==> config.mk <==
export PLATFORM = asap7
export DESIGN_NAME = alu_scheduler
export DESIGN_NICKNAME = d
export VERILOG_FILES = /design/src/rtl/alu_scheduler.sv
export SDC_FILE = /design/constraint.sdc
export NUM_CORES = 1
export LEC_CHECK = 0
export BUFFER_PORTS_ARGS = -buffer_cell BUFx2_ASAP7_75t_R
export CAP_MARGIN = 20
export CORE_UTILIZATION = 34
export CORNER = TC
export CTS_CLUSTER_SIZE = 10
export DETAILED_ROUTE_END_ITERATION = 8
export PLACE_DENSITY = 0.59
export SYNTH_ARGS = -nofsm -noshare
export SYNTH_HDL_FRONTEND = slang
export SYNTH_SLANG_ARGS = --single-unit
==> constraint.sdc <==
# times in ps, capacitances in fF
create_clock -name clk -period 1570 [get_ports clk]
set_input_delay 235.5 -clock clk [delete_from_list [all_inputs] [get_ports clk]]
set_output_delay 235.5 -clock clk [all_outputs]
set_load 1 [all_outputs]
==> src/rtl/alu_scheduler.sv <==
// Round-robin scheduler sharing one combinational ALU between two requesters,
// with a registered, handshaked response path and a completed-operation counter.

module alu_core #(
  parameter int N = 8
) (
  input  logic [N-1:0] i_a,
  input  logic [N-1:0] i_b,
  input  logic [3:0]   i_op,
  output logic [N-1:0] o_y,
  output logic         o_err
);

  always_comb begin
    // NOTE: defaults first so every path assigns every output; no latch inferred.
    o_y   = '0;
    o_err = 1'b0;
    case (i_op)
      4'd0: o_y = i_a + i_b;
      4'd1: o_y = i_a - i_b;
      4'd2: o_y = i_a * i_b;
      4'd3: begin
        if (i_b == '0) begin
          o_y   = '1;
          o_err = 1'b1;
        end else begin
          o_y = i_a / i_b;
        end
      end
      4'd4: o_y = i_a & i_b;
      4'd5: o_y = i_a | i_b;
      4'd6: o_y = ~i_a;
      4'd7: o_y = i_a << i_b;
      4'd8: o_y = i_a >> i_b;
      default: begin
        o_y   = '0;
        o_err = 1'b1;
      end
    endcase
  end

endmodule

module alu_scheduler #(
  parameter int N     = 8,
  parameter int CNT_W = 16
) (
  input  logic             clk,
  input  logic             rst_n,
  input  logic             req0_valid,
  output logic             req0_ready,
  input  logic [N-1:0]     req0_a,
  input  logic [N-1:0]     req0_b,
  input  logic [3:0]       req0_op,
  input  logic             req1_valid,
  output logic             req1_ready,
  input  logic [N-1:0]     req1_a,
  input  logic [N-1:0]     req1_b,
  input  logic [3:0]       req1_op,
  output logic             rsp0_valid,
  input  logic             rsp0_ready,
  output logic             rsp1_valid,
  input  logic             rsp1_ready,
  output logic [N-1:0]     rsp_data,
  output logic             rsp_err,
  output logic             busy,
  output logic [CNT_W-1:0] op_count
);

  typedef enum logic [1:0] {
    S_IDLE = 2'd0,
    S_EXEC = 2'd1,
    S_RESP = 2'd2
  } state_t;

  state_t           r_state;
  logic [N-1:0]     r_a;
  logic [N-1:0]     r_b;
  logic [3:0]       r_op;
  logic             r_id;
  logic             r_rr_ptr;
  logic             r_rsp0_valid;
  logic             r_rsp1_valid;
  logic [N-1:0]     r_rsp_data;
  logic             r_rsp_err;
  logic [CNT_W-1:0] r_op_count;

  logic             w_idle;
  logic             w_gnt0;
  logic             w_gnt1;
  logic             w_consume;
  logic [N-1:0]     w_alu_y;
  logic             w_alu_err;
  logic [N-1:0]     w_res_data;
  logic             w_res_err;

  assign w_idle = (r_state == S_IDLE);
  // The pointer only breaks ties; a lone valid requester always wins.
  assign w_gnt0 = req0_valid && (!req1_valid || !r_rr_ptr);
  assign w_gnt1 = req1_valid && (!req0_valid ||  r_rr_ptr);

  // Ready is masked by rst_n so every output reads 0 while reset is held.
  assign req0_ready = rst_n && w_idle && w_gnt0;
  assign req1_ready = rst_n && w_idle && w_gnt1;

  assign w_consume = r_id ? rsp1_ready : rsp0_ready;

  alu_core #(.N(N)) u_alu (
    .i_a  (r_a),
    .i_b  (r_b),
    .i_op (r_op),
    .o_y  (w_alu_y),
    .o_err(w_alu_err)
  );

  // Illegal opcodes never expose ALU output, whatever the core returns.
  assign w_res_data = (r_op > 4'd8) ? '0   : w_alu_y;
  assign w_res_err  = (r_op > 4'd8) ? 1'b1 : w_alu_err;

  always_ff @(posedge clk or negedge rst_n) begin
    if (!rst_n) begin
      r_state      <= S_IDLE;
      r_a          <= '0;
      r_b          <= '0;
      r_op         <= '0;
      r_id         <= 1'b0;
      r_rr_ptr     <= 1'b0;
      r_rsp0_valid <= 1'b0;
      r_rsp1_valid <= 1'b0;
      r_rsp_data   <= '0;
      r_rsp_err    <= 1'b0;
      r_op_count   <= '0;
    end else begin
      // NOTE: non-blocking assignments; every register samples pre-edge values.
      case (r_state)
        S_IDLE: begin
          if (w_gnt0 || w_gnt1) begin
            r_a     <= w_gnt1 ? req1_a  : req0_a;
            r_b     <= w_gnt1 ? req1_b  : req0_b;
            r_op    <= w_gnt1 ? req1_op : req0_op;
            r_id    <= w_gnt1;
            r_state <= S_EXEC;
          end
        end
        S_EXEC: begin
          r_rsp_data <= w_res_data;
          r_rsp_err  <= w_res_err;
          if (r_id) r_rsp1_valid <= 1'b1;
          else      r_rsp0_valid <= 1'b1;
          r_state <= S_RESP;
        end
        S_RESP: begin
          if (w_consume) begin
            r_rsp0_valid <= 1'b0;
            r_rsp1_valid <= 1'b0;
            r_op_count   <= r_op_count + CNT_W'(1);
            r_rr_ptr     <= ~r_id;
            r_state      <= S_IDLE;
          end
        end
        default: r_state <= S_IDLE;
      endcase
    end
  end

  assign rsp0_valid = r_rsp0_valid;
  assign rsp1_valid = r_rsp1_valid;
  assign rsp_data   = r_rsp_data;
  assign rsp_err    = r_rsp_err;
  assign busy       = !w_idle;
  assign op_count   = r_op_count;

endmodule

* Yosys cells after proc, flatten, opt, wreduce, memory -nomap -nowiden
Index checks and enable logic that the tools add are counted.
** Storage, ports and cells
- Bits in registers :: 51
- Output and inout bits :: 30
- Word-level logic and storage cells :: 77
** Cells by class
- Shift-type cells :: 2
- Reduce and logical (&&, ||, !) cells :: 22
- Equality and inequality tests :: 14
- Divide/modulo/power cells :: 1
- Bitwise gates (word level) :: 4
- Order comparisons :: 1
- Muxes and demuxes :: 18
- $add $sub $neg :: 3
- Multipliers :: 1
** Operators by type and width (count)
- case mux 8 bit (9 select lines) :: 1
- two-way mux 8 bit :: 4
- adder 16 x 1 -> 16 bit (second input constant) :: 1
- == test 4 x 3 -> 1 bit (second input constant) :: 4
- adder 8 bit :: 1
- AND 8 bit :: 1
- divider 8 x 8 -> 8 bit :: 1
- == test 4 x 2 -> 1 bit (second input constant) :: 2
- logical NOT 8 bit :: 1
- multiplier 8 x 8 -> 8 bit :: 1
- NOT 8 bit :: 1
- bitwise OR 8 bit :: 1
- OR reduction 8 bit :: 1
- left shift 8 x 8 -> 8 bit :: 1
- right shift 8 x 8 -> 8 bit :: 1
- subtractor 8 bit :: 1
- two-way mux 1 bit :: 6
- inequality test 2 bit (second input constant) :: 3
- case mux 1 bit (2 select lines) :: 3
- case mux 2 bit (3 select lines) :: 1
- AND reduction 2 bit :: 3
- AND reduction 3 bit :: 2
- logical AND 1 bit :: 5
- == test 4 x 1 -> 1 bit (second input constant) :: 1
- other kinds (13) :: 19

* Depth between registers and ports, before layout
Gate-level depths: netlist of run 1.
- Word-level depth :: 6
- Depth in mapped cells :: 47
- Depth with buffers taken out :: 44

* Modules after synthesis
A second synthesis of run 1 with hierarchy kept.
** Unflattened totals
- Cell total of the unflattened synthesis :: 842
- Area, all modules :: 101.798 µm²
** Modules (own cells, without submodules)
- alu_core :: seq. area each 0.000 µm², area an instance 63.904 µm², times used 1, cells each 575
- alu_scheduler :: seq. area each 19.333 µm², area an instance 37.893 µm², times used 1, cells each 267

* Worst setup path before layout of run 1
OpenSTA, ideal clock, no wires.
- Kind :: reg2reg
- From :: reg r_b[5]
- To :: reg r_rsp_data[0] (netlist: rsp_data[0])
- Arrival time :: 1328.7 ps
- Cell stages (with the launch flop) :: 48
- Required time :: 1551.0 ps
- Setup time :: 19.0 ps
- Setup slack :: 222.3 ps
- Period minus slack after synthesis :: 1347.7 ps
- Cells stage by stage :: DFFASRHQNx1 BUFx6f AND4x1 BUFx6f OA211x2 AOI21x1 INVx1 FAx1 INVx1 FAx1 AND2x2 AND3x1 XNOR2x2 INVx1 FAx1 INVx1 AOI21x1 OA31x2 (+12 left out) INVx1 AO222x2 AO32x1 AOI22x1 NOR2x2 BUFx6f AOI21x1 INVx2 FAx1 INVx1 MAJx2 MAJx2 XNOR2x2 NOR2x1 XNOR2x1 OA211x2 AND3x1 AO31x2
** On the way
- Cells in the longest elaborated chain, start to end :: 4
** Ends and longest elaborated chain
- from (decl) :: line 78 : logic [N-1:0] r_b;
- from (signal assigned) :: line 139 : r_b <= w_gnt1 ? req1_b : req0_b;
- divider 8 x 8 -> 8 bit or logical NOT 8 bit (tied branches) :: line 27, 23
- two-way mux 8 bit :: line 23 : if (i_b == '0) begin
- case mux 8 bit (9 select lines) (*) :: line 18 : case (i_op)
- two-way mux 8 bit (*) :: line 117 : assign w_res_data = (r_op > 4'd8) ? '0 : w_alu_y;
- to (signal assigned) :: line 146 : r_rsp_data <= w_res_data;
- to (decl) :: line 84 : logic [N-1:0] r_rsp_data;
Every way passes the cells marked *; elsewhere a longest branch is shown, timed or not.
A chain may end at the register's enable or synchronous reset.

* Worst setup path in the final report of run 1
- From :: reg r_b[6]
- To :: reg r_rsp_data[0] (netlist: rsp_data[0])
Same word-level chain as after synthesis.

==> impl_metrics.xml, run 1 <==
<?xml version="1.0" encoding="UTF-8"?>
<metrics>
  <group name="final_layout">
    <metric name="final-instance-count-excl-fill" unit="">1046</metric>
    <metric name="antenna-diode-count" unit="">0</metric>
    <metric name="final_layout_size_suffix_gt1_frac" unit="">0.361</metric>
    <metric name="layout-area-overhead-vs-synth" unit="%">9.98</metric>
    <metric name="fin_nets" unit="">992</metric>
  </group>
  <group name="critical_path">
    <metric name="critical_path.startpoint_type" unit="">register</metric>
    <metric name="r2r.worst_path.cells" unit="">44</metric>
    <metric name="ff2ff_setup_slack" unit="ps">145</metric>
    <metric name="crit_required" unit="ps">1617</metric>
    <metric name="timing.rr.end" unit="">rsp_data[0]$_DFFE_PN0P_</metric>
    <metric name="crit-reg2reg-launch" unit="">r_b[6]$_DFFE_PN0P_</metric>
    <metric name="critPathMostFrequentCell" unit="">INVx1_ASAP7_75t_R</metric>
    <metric name="critical_path.slowest_cell" unit="">DFFASRHQNx1_ASAP7_75t_R</metric>
    <metric name="worstSetupEndpointType" unit="">register</metric>
    <metric name="path_max_fanout" unit="">18</metric>
    <metric name="arrival" unit="ps">1472</metric>
    <metric name="crit_start" unit="">r_b[6]$_DFFE_PN0P_</metric>
    <metric name="largest_stage_delay_worst_path" unit="ps">63</metric>
    <metric name="path_class" unit="">register to register</metric>
    <metric name="critPathCapture" unit="">rsp_data[0]$_DFFE_PN0P_</metric>
  </group>
  <group name="routing">
    <metric name="avgRoutedWirePerCell" unit="µm">2.32</metric>
    <metric name="postRouteWirelength" unit="mm">2.43</metric>
    <metric name="detail-route-antenna-nets" unit="">0</metric>
    <metric name="routed-wl-m3" unit="mm">1.23</metric>
    <metric name="wl_m2" unit="µm">946</metric>
    <metric name="first_iter_violations" unit="">216</metric>
    <metric name="routed-wl-m4" unit="µm">217</metric>
    <metric name="firstDrtPassIters" unit="">4</metric>
    <metric name="vias_per_cell" unit="">7.45</metric>
    <metric name="via_count" unit="">7794</metric>
    <metric name="route.detailed.drc" unit="">0</metric>
  </group>
  <group name="synth">
    <metric name="yosysTopAreaCell" unit="">DFFASRHQNx1_ASAP7_75t_R</metric>
    <metric name="yosysMostFrequentCell" unit="">INVx1_ASAP7_75t_R</metric>
    <metric name="synth_area_per_cell" unit="µm²">0.119</metric>
    <metric name="ys_async_sr_fraction" unit="">1.00</metric>
    <metric name="syn-cell-area" unit="µm²">97.6</metric>
    <metric name="synth_top_cell_area_share" unit="">0.198</metric>
    <metric name="ys_seq_area_frac" unit="">0.198</metric>
    <metric name="most_frequent_cells_after_synthesis" unit="">INVx1_ASAP7_75t_R (120), NAND2x1_ASAP7_75t_R (62), AO21x1_ASAP7_75t_R (53)</metric>
    <metric name="ys_top_cells_by_area" unit="">DFFASRHQNx1_ASAP7_75t_R (20%), XNOR2x2_ASAP7_75t_R (8.5%), NAND2x1_ASAP7_75t_R (5.6%), INVx1_ASAP7_75t_R (5.4%), FAx1_ASAP7_75t_R (5.2%)</metric>
    <metric name="yosys_register_bits" unit="">51</metric>
    <metric name="ys.flop_type" unit="">DFFASRHQNx1_ASAP7_75t_R</metric>
    <metric name="netlist-cell-type-count" unit="">50</metric>
    <metric name="syn_inst" unit="">822</metric>
    <metric name="synthesis.yosys.warnings" unit="">1</metric>
  </group>
  <group name="sta">
    <metric name="timing.final.hold_violations" unit="">0</metric>
    <metric name="fmax" unit="GHz">0.702</metric>
    <metric name="min_period" unit="ps">1425</metric>
    <metric name="final_max_slew_violation_count" unit="">0</metric>
    <metric name="maxSlewHeadroom" unit="">0.433</metric>
    <metric name="fin_setup_tns" unit="ps">0</metric>
    <metric name="finalSetupViolations" unit="">0</metric>
    <metric name="timing_worst_slew_pin_value" unit="ps">181</metric>
    <metric name="clock_tree_skew_after_final_layout" unit="ps">4.07</metric>
    <metric name="layout_worst_path_cycle_share" unit="">0.908</metric>
    <metric name="setup_repair_after_global_routing_missed_its_margin" unit="">false</metric>
  </group>
  <group name="cts">
    <metric name="cts_tree" unit="">built</metric>
    <metric name="cts_inserted_buffers" unit="">5</metric>
    <metric name="cts_root_buf" unit="">BUFx4_ASAP7_75t_R</metric>
    <metric name="clkSlewWorstSetupHoldPaths" unit="ps">31</metric>
    <metric name="cts.repair_timing.setup_buffer_count" unit="">0</metric>
    <metric name="numClockSinks" unit="">51</metric>
    <metric name="number_of_gates_resized_after_cts" unit="">0</metric>
    <metric name="clk-insertion-delay-late" unit="ps">60</metric>
    <metric name="cts_hold_buffers" unit="">0</metric>
    <metric name="cts_max_level" unit="">2</metric>
    <metric name="max-clock-path-buffers" unit="">2</metric>
  </group>
  <group name="floorplan">
    <metric name="coreArea" unit="µm²">283</metric>
    <metric name="die_area" unit="µm²">359</metric>
    <metric name="floorplan.initialDensity" unit="">0.345</metric>
    <metric name="top_level_ports" unit="">76</metric>
    <metric name="die_width" unit="µm">18.9</metric>
    <metric name="floorplan.die.height" unit="µm">18.9</metric>
    <metric name="site_rows" unit="">62</metric>
  </group>
  <group name="flow_run">
    <metric name="cap_viol_max_count" unit="">0</metric>
  </group>
  <group name="placement">
    <metric name="gp_routability_congestion" unit="">0.578</metric>
    <metric name="placedCellCount" unit="">1038</metric>
    <metric name="dp_hpwl" unit="mm">1.83</metric>
    <metric name="port-buffer-count" unit="">75</metric>
  </group>
  <group name="run_status">
    <metric name="run_status" unit="">complete, no violations</metric>
  </group>
  <group name="worst_hold_path">
    <metric name="worst_hold_path_type" unit="">register to register</metric>
  </group>
  <group name="grt">
    <metric name="grt_max_degree" unit="">54</metric>
    <metric name="grt_usage" unit="">0.0811</metric>
    <metric name="number_of_global_route_vias_before_repair" unit="">6927</metric>
    <metric name="grt.overflow.total" unit="">0</metric>
    <metric name="first_pass_grt_wire_length" unit="mm">3.75</metric>
  </group>
</metrics>
layout make-up:
class / instances / area, µm²
Fill cell: 1457 / 176
Timing Repair Buffer: 92 / 7.01
Clock buffer: 6 / 0.685
Sequential cell: 51 / 19.3
Tie cell: 51 / 2.23
Multi-Input combinational cell: 598 / 68.9
Inverter: 122 / 5.37
Tap cell: 124 / 3.62
Clock inverter: 2 / 0.190
through the flow:
stage                     utilization  worst slack [ps]  hold WS [ps]  instance area (µm²)
after floorplan                     -               222          56.0                 99.8
after global placement          0.376               178          58.5                  107
after detailed placement        0.376               160          59.5                  107
after CTS                       0.380               156          58.1                  107
after global routing            0.380              99.7          61.0                  107
final                           0.380               145          57.0                  107
layout by cell type (no fill, tap or decap), types with 25 or more instances in the layout:
cell type	n
INVx1_ASAP7_75t_R	120
BUFx2_ASAP7_75t_R	75
NAND2x1_ASAP7_75t_R	62
AO21x1_ASAP7_75t_R	53
XNOR2x2_ASAP7_75t_R	52
DFFASRHQNx1_ASAP7_75t_R	51
TIEHIx1_ASAP7_75t_R	51
NOR2x1_ASAP7_75t_R	49
AND2x2_ASAP7_75t_R	47
OA211x2_ASAP7_75t_R	40
AOI21x1_ASAP7_75t_R	32
AND3x1_ASAP7_75t_R	31
OR3x1_ASAP7_75t_R	30
FAx1_ASAP7_75t_R	25
worst min path at each step:
stage	from	to	cells after the start
final	rsp_data[2]$_DFFE_PN0P_	rsp_data[2]$_DFFE_PN0P_	1
after global routing	rsp_data[2]$_DFFE_PN0P_	rsp_data[2]$_DFFE_PN0P_	1
after CTS	rsp_data[2]$_DFFE_PN0P_	rsp_data[2]$_DFFE_PN0P_	1
after detailed placement	rsp_data[2]$_DFFE_PN0P_	rsp_data[2]$_DFFE_PN0P_	1
after global placement	rsp_data[2]$_DFFE_PN0P_	rsp_data[2]$_DFFE_PN0P_	1
after floorplan	rsp_data[2]$_DFFE_PN0P_	rsp_data[2]$_DFFE_PN0P_	1
logic make-up after synthesis:
family	count (synthesis)	share of synthesized area
AO/OA/AOI/OAI	230	0.285
adder cells (fa/ha/maj)	37	0.0684
flip-flops	51	0.198
AND/OR/NAND/NOR	269	0.251
other	1	0.000448
XOR/XNOR	62	0.102
buffers and inverters	172	0.0954
critical path: cells and delay by family (launching register included):
| family | cells | cell delay, ps |
|---|---|---|
| buffers and inverters | 9 | 198 |
| xor gates and xnor gates | 5 | 169 |
| adders and majority gates | 7 | 229 |
| DFF | 1 | 63 |
| and+or+nand+nor | 10 | 303 |
| AOI/OAI and AO/OA | 13 | 436 |
flip-flops by register name (all words and copies together) (netlist names), 2 cells and up:
name / count
op_count: 16
r_a: 8
rsp_data: 8
r_b: 8
r_state: 2
r_op: 4
per-layer routing:
layer	track usage	up-vias
M5	0.00916	2
M4	0.0183	45
M2	0.194	4344
M1	-	2892
M6	0	0
M3	0.171	511
M7	0	-
Power of run 1 is not shown: default switching activity piles up to over one toggle a cycle in this logic, so the estimate is an artifact.
==> run 2: changes to the inputs <==
PLACE_DENSITY = unset   (was 0.59)
PLACE_DENSITY_LB_ADDON = 0.15   (was unset)
==> run 2 against run 1 <==
Flip-flop and latch count stayed put. Worst setup slack worse by 2.9 ps. Sequential share of layout area is 0.068 points lower. Non-clock buffer count is 4 higher. Final cell count is 0.38% higher. Fmax is 0.20% lower. Wire length is 5.7% higher. Register-to-register slack worse by 3 ps. Critical path depth stayed put.
==> impl_metrics.xml, run 2 (synthesis gave the netlist of run 1 again) <==
<?xml version="1.0" encoding="UTF-8"?>
<metrics>
  <group name="cts">
    <metric name="cts_hold_buffers" unit="">0</metric>
    <metric name="cts_inserted_buffers" unit="">5</metric>
    <metric name="cts_max_level" unit="">2</metric>
    <metric name="clkSlewWorstSetupHoldPaths" unit="ps">31</metric>
    <metric name="max-clock-path-buffers" unit="">2</metric>
    <metric name="cts_root_buf" unit="">BUFx4_ASAP7_75t_R</metric>
    <metric name="cts_tree" unit="">built</metric>
    <metric name="cts.repair_timing.setup_buffer_count" unit="">0</metric>
    <metric name="number_of_gates_resized_after_cts" unit="">0</metric>
    <metric name="numClockSinks" unit="">51</metric>
    <metric name="clk-insertion-delay-late" unit="ps">62</metric>
  </group>
  <group name="final_layout">
    <metric name="final_layout_size_suffix_gt1_frac" unit="">0.364</metric>
    <metric name="fin_nets" unit="">996</metric>
    <metric name="layout-area-overhead-vs-synth" unit="%">10.4</metric>
    <metric name="largest_register_ffs" unit="">16</metric>
    <metric name="final.fill_count" unit="">1518</metric>
    <metric name="mostFrequentLayoutCell" unit="">INVx1_ASAP7_75t_R</metric>
    <metric name="antenna-diode-count" unit="">0</metric>
    <metric name="mostFrequentLayoutCells" unit="">INVx1_ASAP7_75t_R (120), BUFx2_ASAP7_75t_R (75), NAND2x1_ASAP7_75t_R (62)</metric>
  </group>
  <group name="critical_path">
    <metric name="path_class" unit="">register to register</metric>
    <metric name="critical_path.slowest_cell" unit="">DFFASRHQNx1_ASAP7_75t_R</metric>
    <metric name="worstSetupEndpointType" unit="">register</metric>
    <metric name="crit_required" unit="ps">1620</metric>
    <metric name="arrival" unit="ps">1477</metric>
    <metric name="critPathMostFrequentCell" unit="">INVx1_ASAP7_75t_R</metric>
    <metric name="largest_stage_delay_worst_path" unit="ps">65</metric>
    <metric name="path_max_fanout" unit="">18</metric>
    <metric name="critical_path.startpoint_type" unit="">register</metric>
  </group>
  <group name="floorplan">
    <metric name="floorplan.die.height" unit="µm">18.9</metric>
    <metric name="floorplan.initialDensity" unit="">0.345</metric>
    <metric name="die_width" unit="µm">18.9</metric>
    <metric name="site_rows" unit="">62</metric>
    <metric name="coreArea" unit="µm²">283</metric>
    <metric name="top_level_ports" unit="">76</metric>
    <metric name="die_area" unit="µm²">359</metric>
  </group>
  <group name="routing">
    <metric name="vias_per_cell" unit="">7.42</metric>
    <metric name="route.detailed.drc" unit="">0</metric>
    <metric name="detail-route-antenna-nets" unit="">0</metric>
    <metric name="avgRoutedWirePerCell" unit="µm">2.44</metric>
    <metric name="via_count" unit="">7791</metric>
    <metric name="first_iter_violations" unit="">171</metric>
    <metric name="firstDrtPassIters" unit="">4</metric>
    <metric name="postRouteWirelength" unit="mm">2.57</metric>
  </group>
  <group name="sta">
    <metric name="setup_repair_after_global_routing_missed_its_margin" unit="">false</metric>
    <metric name="maxSlewHeadroom" unit="">0.491</metric>
    <metric name="timing.final.hold_violations" unit="">0</metric>
    <metric name="min_period" unit="ps">1428</metric>
    <metric name="layout_worst_path_cycle_share" unit="">0.909</metric>
    <metric name="finalSetupViolations" unit="">0</metric>
    <metric name="clock_tree_skew_after_final_layout" unit="ps">5.23</metric>
    <metric name="fin_setup_tns" unit="ps">0</metric>
    <metric name="final_max_slew_violation_count" unit="">0</metric>
    <metric name="timing_worst_slew_pin_value" unit="ps">163</metric>
    <metric name="fmax" unit="GHz">0.700</metric>
  </group>
  <group name="flow_run">
    <metric name="cap_viol_max_count" unit="">0</metric>
  </group>
  <group name="placement">
    <metric name="port-buffer-count" unit="">75</metric>
    <metric name="gp_routability_congestion" unit="">0.629</metric>
    <metric name="dp_hpwl" unit="mm">1.96</metric>
  </group>
  <group name="run_status">
    <metric name="run_status" unit="">complete, no violations</metric>
  </group>
  <group name="grt">
    <metric name="grt_max_degree" unit="">51</metric>
    <metric name="grt.overflow.total" unit="">0</metric>
    <metric name="number_of_global_route_vias_before_repair" unit="">7062</metric>
    <metric name="first_pass_grt_wire_length" unit="mm">3.89</metric>
    <metric name="grt_usage" unit="">0.0853</metric>
  </group>
  <group name="worst_hold_path">
    <metric name="worst_hold_path_type" unit="">register to register</metric>
  </group>
</metrics>
## run 2: cell count changes in the layout (fill, tap and decap cells not counted)
cell / previous run / this run
BUFx6f_ASAP7_75t_R: 1 / 2
BUFx3_ASAP7_75t_R: 16 / 19
## run 2: routing by layer
metal / vias up / wire length, µm / part of all wire / GRT usage
M7: - / 0 / 0 / 0
M6: 0 / 0 / 0 / 0
M4: 63 / 209 / 0.081 / 0.0225
M1: 2898 / - / - / -
M3: 420 / 1250 / 0.49 / 0.172
M2: 4410 / 1040 / 0.41 / 0.204
M5: 0 / 63 / 0.025 / 0.0160
## run 2: critical path: cells and delay by family, from the launching register on
kind	cells	cell delay [ps]
adder cells (fa/ha/maj)	7	234
AO/OA/AOI/OAI	13	438
XOR/XNOR	5	169
AND/OR/NAND/NOR	10	300
flip-flops	1	65
buffers and inverters	9	200
## run 2: cell type report
class,instances,area (µm²),area share
sequential,51,19.3,0.179
clock inverter,2,0.190,0.00176
tap,124,3.62,0.0335
clock buffer,6,0.685,0.00636
timing repair buffer,96,7.42,0.0688
multi-input combinational,598,68.9,0.640
inverter,122,5.37,0.0498
tie,51,2.23,0.0207
## run 2: through the flow
step / util / instances / area, µm² / setup WS (ps) / hold WS [ps]
6_report: 0.381 / 1050 / 108 / 142 / 59.4
5_1_grt: 0.381 / 1050 / 108 / 89.9 / 61.4
4_1_cts: 0.381 / 1050 / 108 / 146 / 60.4
3_5_place_dp: 0.378 / 1042 / 107 / 152 / 61.6
3_3_place_gp: 0.378 / 1042 / 107 / 167 / 61.7
2_1_floorplan: - / 872 / 99.8 / 222 / 56.0
## run 2: final timing paths
check,to,cells past startpoint,start,slack [ps]
worst max-delay path,rsp_data[0]$_DFFE_PN0P_,44,r_b[6]$_DFFE_PN0P_,142
worst min-delay path,rsp_data[2]$_DFFE_PN0P_,1,rsp_data[2]$_DFFE_PN0P_,59
worst max register to register,rsp_data[0]$_DFFE_PN0P_,44,r_b[6]$_DFFE_PN0P_,142
worst min register to register,rsp_data[2]$_DFFE_PN0P_,1,rsp_data[2]$_DFFE_PN0P_,59
max in group asynchronous,rsp_data[7]$_DFFE_PN0P_,2,rst_n,1298
min in group asynchronous,op_count[15]$_DFFE_PN0P_,1,rst_n,163
Power of run 2 is left out for the same reason.
==> run 3: changes to the inputs <==
CELL_PAD_IN_SITES_DETAIL_PLACEMENT = 0   (was unset)
CELL_PAD_IN_SITES_GLOBAL_PLACEMENT = 1   (was unset)
==> run 3 against run 2 <==
Wire length is 1.6% higher. Worst hold slack worse by 2.2 ps. Worst setup slack improved by 9.9 ps. Sequential share of layout area hardly changed. Die area unchanged. Critical endpoint unchanged. Highest routed layer unchanged.
==> impl_metrics.xml, run 3 (synthesis gave the netlist of run 1 again) <==
<?xml version="1.0" encoding="UTF-8"?>
<metrics>
  <group name="sta">
    <metric name="timing.final.hold_violations" unit="">0</metric>
    <metric name="final.hold.worst_slack" unit="ps">57.2</metric>
    <metric name="finalSetupViolations" unit="">0</metric>
    <metric name="setup_repair_after_global_routing_missed_its_margin" unit="">false</metric>
    <metric name="final_max_slew_violation_count" unit="">0</metric>
    <metric name="layout_worst_path_cycle_share" unit="">0.903</metric>
    <metric name="timing_worst_slew_pin_value" unit="ps">169</metric>
    <metric name="worst_slack" unit="ps">152</metric>
    <metric name="fmax" unit="GHz">0.705</metric>
    <metric name="fin_setup_tns" unit="ps">0</metric>
    <metric name="maxSlewHeadroom" unit="">0.471</metric>
    <metric name="clock_tree_skew_after_final_layout" unit="ps">4.46</metric>
    <metric name="min_period" unit="ps">1418</metric>
  </group>
  <group name="final_layout">
    <metric name="mostFrequentLayoutCells" unit="">INVx1_ASAP7_75t_R (120), BUFx2_ASAP7_75t_R (75), NAND2x1_ASAP7_75t_R (62)</metric>
    <metric name="final_layout_size_suffix_gt1_frac" unit="">0.364</metric>
    <metric name="antenna-diode-count" unit="">0</metric>
    <metric name="mostFrequentLayoutCell" unit="">INVx1_ASAP7_75t_R</metric>
    <metric name="largest_register_ffs" unit="">16</metric>
    <metric name="layout-area-overhead-vs-synth" unit="%">10.7</metric>
    <metric name="fin_nets" unit="">996</metric>
    <metric name="final-instance-count-excl-fill" unit="">1050</metric>
  </group>
  <group name="routing">
    <metric name="vias_per_cell" unit="">7.50</metric>
    <metric name="via_count" unit="">7879</metric>
    <metric name="first_iter_violations" unit="">151</metric>
    <metric name="firstDrtPassIters" unit="">3</metric>
    <metric name="avgRoutedWirePerCell" unit="µm">2.48</metric>
    <metric name="route.detailed.drc" unit="">0</metric>
    <metric name="postRouteWirelength" unit="mm">2.61</metric>
    <metric name="detail-route-antenna-nets" unit="">0</metric>
  </group>
  <group name="cts">
    <metric name="cts_tree" unit="">built</metric>
    <metric name="cts_max_level" unit="">2</metric>
    <metric name="cts_hold_buffers" unit="">0</metric>
    <metric name="numClockSinks" unit="">51</metric>
    <metric name="cts.repair_timing.setup_buffer_count" unit="">0</metric>
    <metric name="clk-insertion-delay-late" unit="ps">62</metric>
    <metric name="clkSlewWorstSetupHoldPaths" unit="ps">31</metric>
    <metric name="cts_root_buf" unit="">BUFx4_ASAP7_75t_R</metric>
    <metric name="cts_inserted_buffers" unit="">5</metric>
    <metric name="number_of_gates_resized_after_cts" unit="">0</metric>
    <metric name="max-clock-path-buffers" unit="">2</metric>
  </group>
  <group name="critical_path">
    <metric name="critPathMostFrequentCell" unit="">INVx1_ASAP7_75t_R</metric>
    <metric name="timing.rr.end" unit="">rsp_data[0]$_DFFE_PN0P_</metric>
    <metric name="crit-reg2reg-launch" unit="">r_b[0]$_DFFE_PN0P_</metric>
    <metric name="largest_stage_delay_worst_path" unit="ps">72</metric>
    <metric name="crit_required" unit="ps">1618</metric>
    <metric name="r2r.worst_path.cells" unit="">42</metric>
    <metric name="worstSetupEndpointType" unit="">register</metric>
    <metric name="path_max_fanout" unit="">42</metric>
    <metric name="arrival" unit="ps">1466</metric>
    <metric name="critical_path.slowest_cell" unit="">DFFASRHQNx1_ASAP7_75t_R</metric>
    <metric name="path_class" unit="">register to register</metric>
    <metric name="ff2ff_setup_slack" unit="ps">152</metric>
    <metric name="critical_path.startpoint_type" unit="">register</metric>
  </group>
  <group name="grt">
    <metric name="grt_usage" unit="">0.0863</metric>
    <metric name="first_pass_grt_wire_length" unit="mm">3.91</metric>
    <metric name="grt_max_degree" unit="">43</metric>
    <metric name="grt.overflow.total" unit="">0</metric>
    <metric name="number_of_global_route_vias_before_repair" unit="">7004</metric>
  </group>
  <group name="floorplan">
    <metric name="site_rows" unit="">62</metric>
    <metric name="top_level_ports" unit="">76</metric>
    <metric name="die_width" unit="µm">18.9</metric>
    <metric name="floorplan.die.height" unit="µm">18.9</metric>
    <metric name="coreArea" unit="µm²">283</metric>
    <metric name="die_area" unit="µm²">359</metric>
    <metric name="floorplan.initialDensity" unit="">0.345</metric>
  </group>
  <group name="flow_run">
    <metric name="cap_viol_max_count" unit="">0</metric>
  </group>
  <group name="worst_hold_path">
    <metric name="worst_hold_path_type" unit="">register to register</metric>
    <metric name="min_path_cells" unit="">1</metric>
    <metric name="min_delay_worst_endpoint" unit="">rsp_data[2]$_DFFE_PN0P_</metric>
    <metric name="hold_path.startpoint" unit="">rsp_data[2]$_DFFE_PN0P_</metric>
  </group>
  <group name="placement">
    <metric name="placedCellCount" unit="">1042</metric>
    <metric name="port-buffer-count" unit="">75</metric>
    <metric name="dp_hpwl" unit="mm">1.97</metric>
    <metric name="gp_routability_congestion" unit="">0.569</metric>
    <metric name="place_ws" unit="ps">159</metric>
  </group>
  <group name="run_status">
    <metric name="run_status" unit="">complete, no violations</metric>
  </group>
</metrics>
run 3: changes by cell type in the layout (fill, tap and decap cells not counted):
cell / delta
BUFx3_ASAP7_75t_R: +1
INVx6_ASAP7_75t_R: -1
BUFx10_ASAP7_75t_R: +1
INVx3_ASAP7_75t_R: -1
BUFx6f_ASAP7_75t_R: -1
CKINVDCx5p33_ASAP7_75t_R: +1
run 3: worst max-delay path by stage:
stage | slack [ps] | depth (start not counted) | from | endpoint
floorplan | 222 | 47 | r_b[5]$_DFFE_PN0P_ | rsp_data[0]$_DFFE_PN0P_
global placement | 172 | 44 | r_b[6]$_DFFE_PN0P_ | rsp_data[0]$_DFFE_PN0P_
detailed placement | 159 | 44 | r_b[7]$_DFFE_PN0P_ | rsp_data[0]$_DFFE_PN0P_
CTS | 154 | 44 | r_b[7]$_DFFE_PN0P_ | rsp_data[0]$_DFFE_PN0P_
global route | 91 | 44 | r_b[5]$_DFFE_PN0P_ | rsp_data[0]$_DFFE_PN0P_
finish | 152 | 42 | r_b[0]$_DFFE_PN0P_ | rsp_data[0]$_DFFE_PN0P_
run 3: area by class of cell:
type,instances,area [µm²]
well taps,124,3.62
tie cells,51,2.23
inverters,122,5.37
multi-input cells,598,68.9
clock inverters,1,0.321
clock buffers,7,0.889
repair buffers,96,7.36
fillers,1496,175
flip-flops and latches,51,19.3
run 3: metal layers:
layer / up-vias / global-route usage / routed length (µm)
M1: 2899 / - / -
M2: 4566 / 0.208 / 1100
M3: 366 / 0.178 / 1300
M4: 48 / 0.0175 / 163
M5: 0 / 0.0130 / 43
M6: 0 / 0 / 0
M7: - / 0 / 0
run 3: worst max-delay path, delay by kind of cell (launching register included):
kind,cells,cell delay [ps]
adders and majority gates,7,230
AOI/OAI and AO/OA,14,458
buffers and inverters,8,205
xor gates and xnor gates,5,170
and+or+nand+nor,8,246
DFF,1,72
run 3: stage by stage:
stage                     utilization  area (µm²)
after floorplan                     -        99.8
after global placement          0.378         107
after detailed placement        0.378         107
after CTS                       0.382         108
after global routing            0.382         108
final                           0.382         108
Power of run 3 is left out for the same reason.
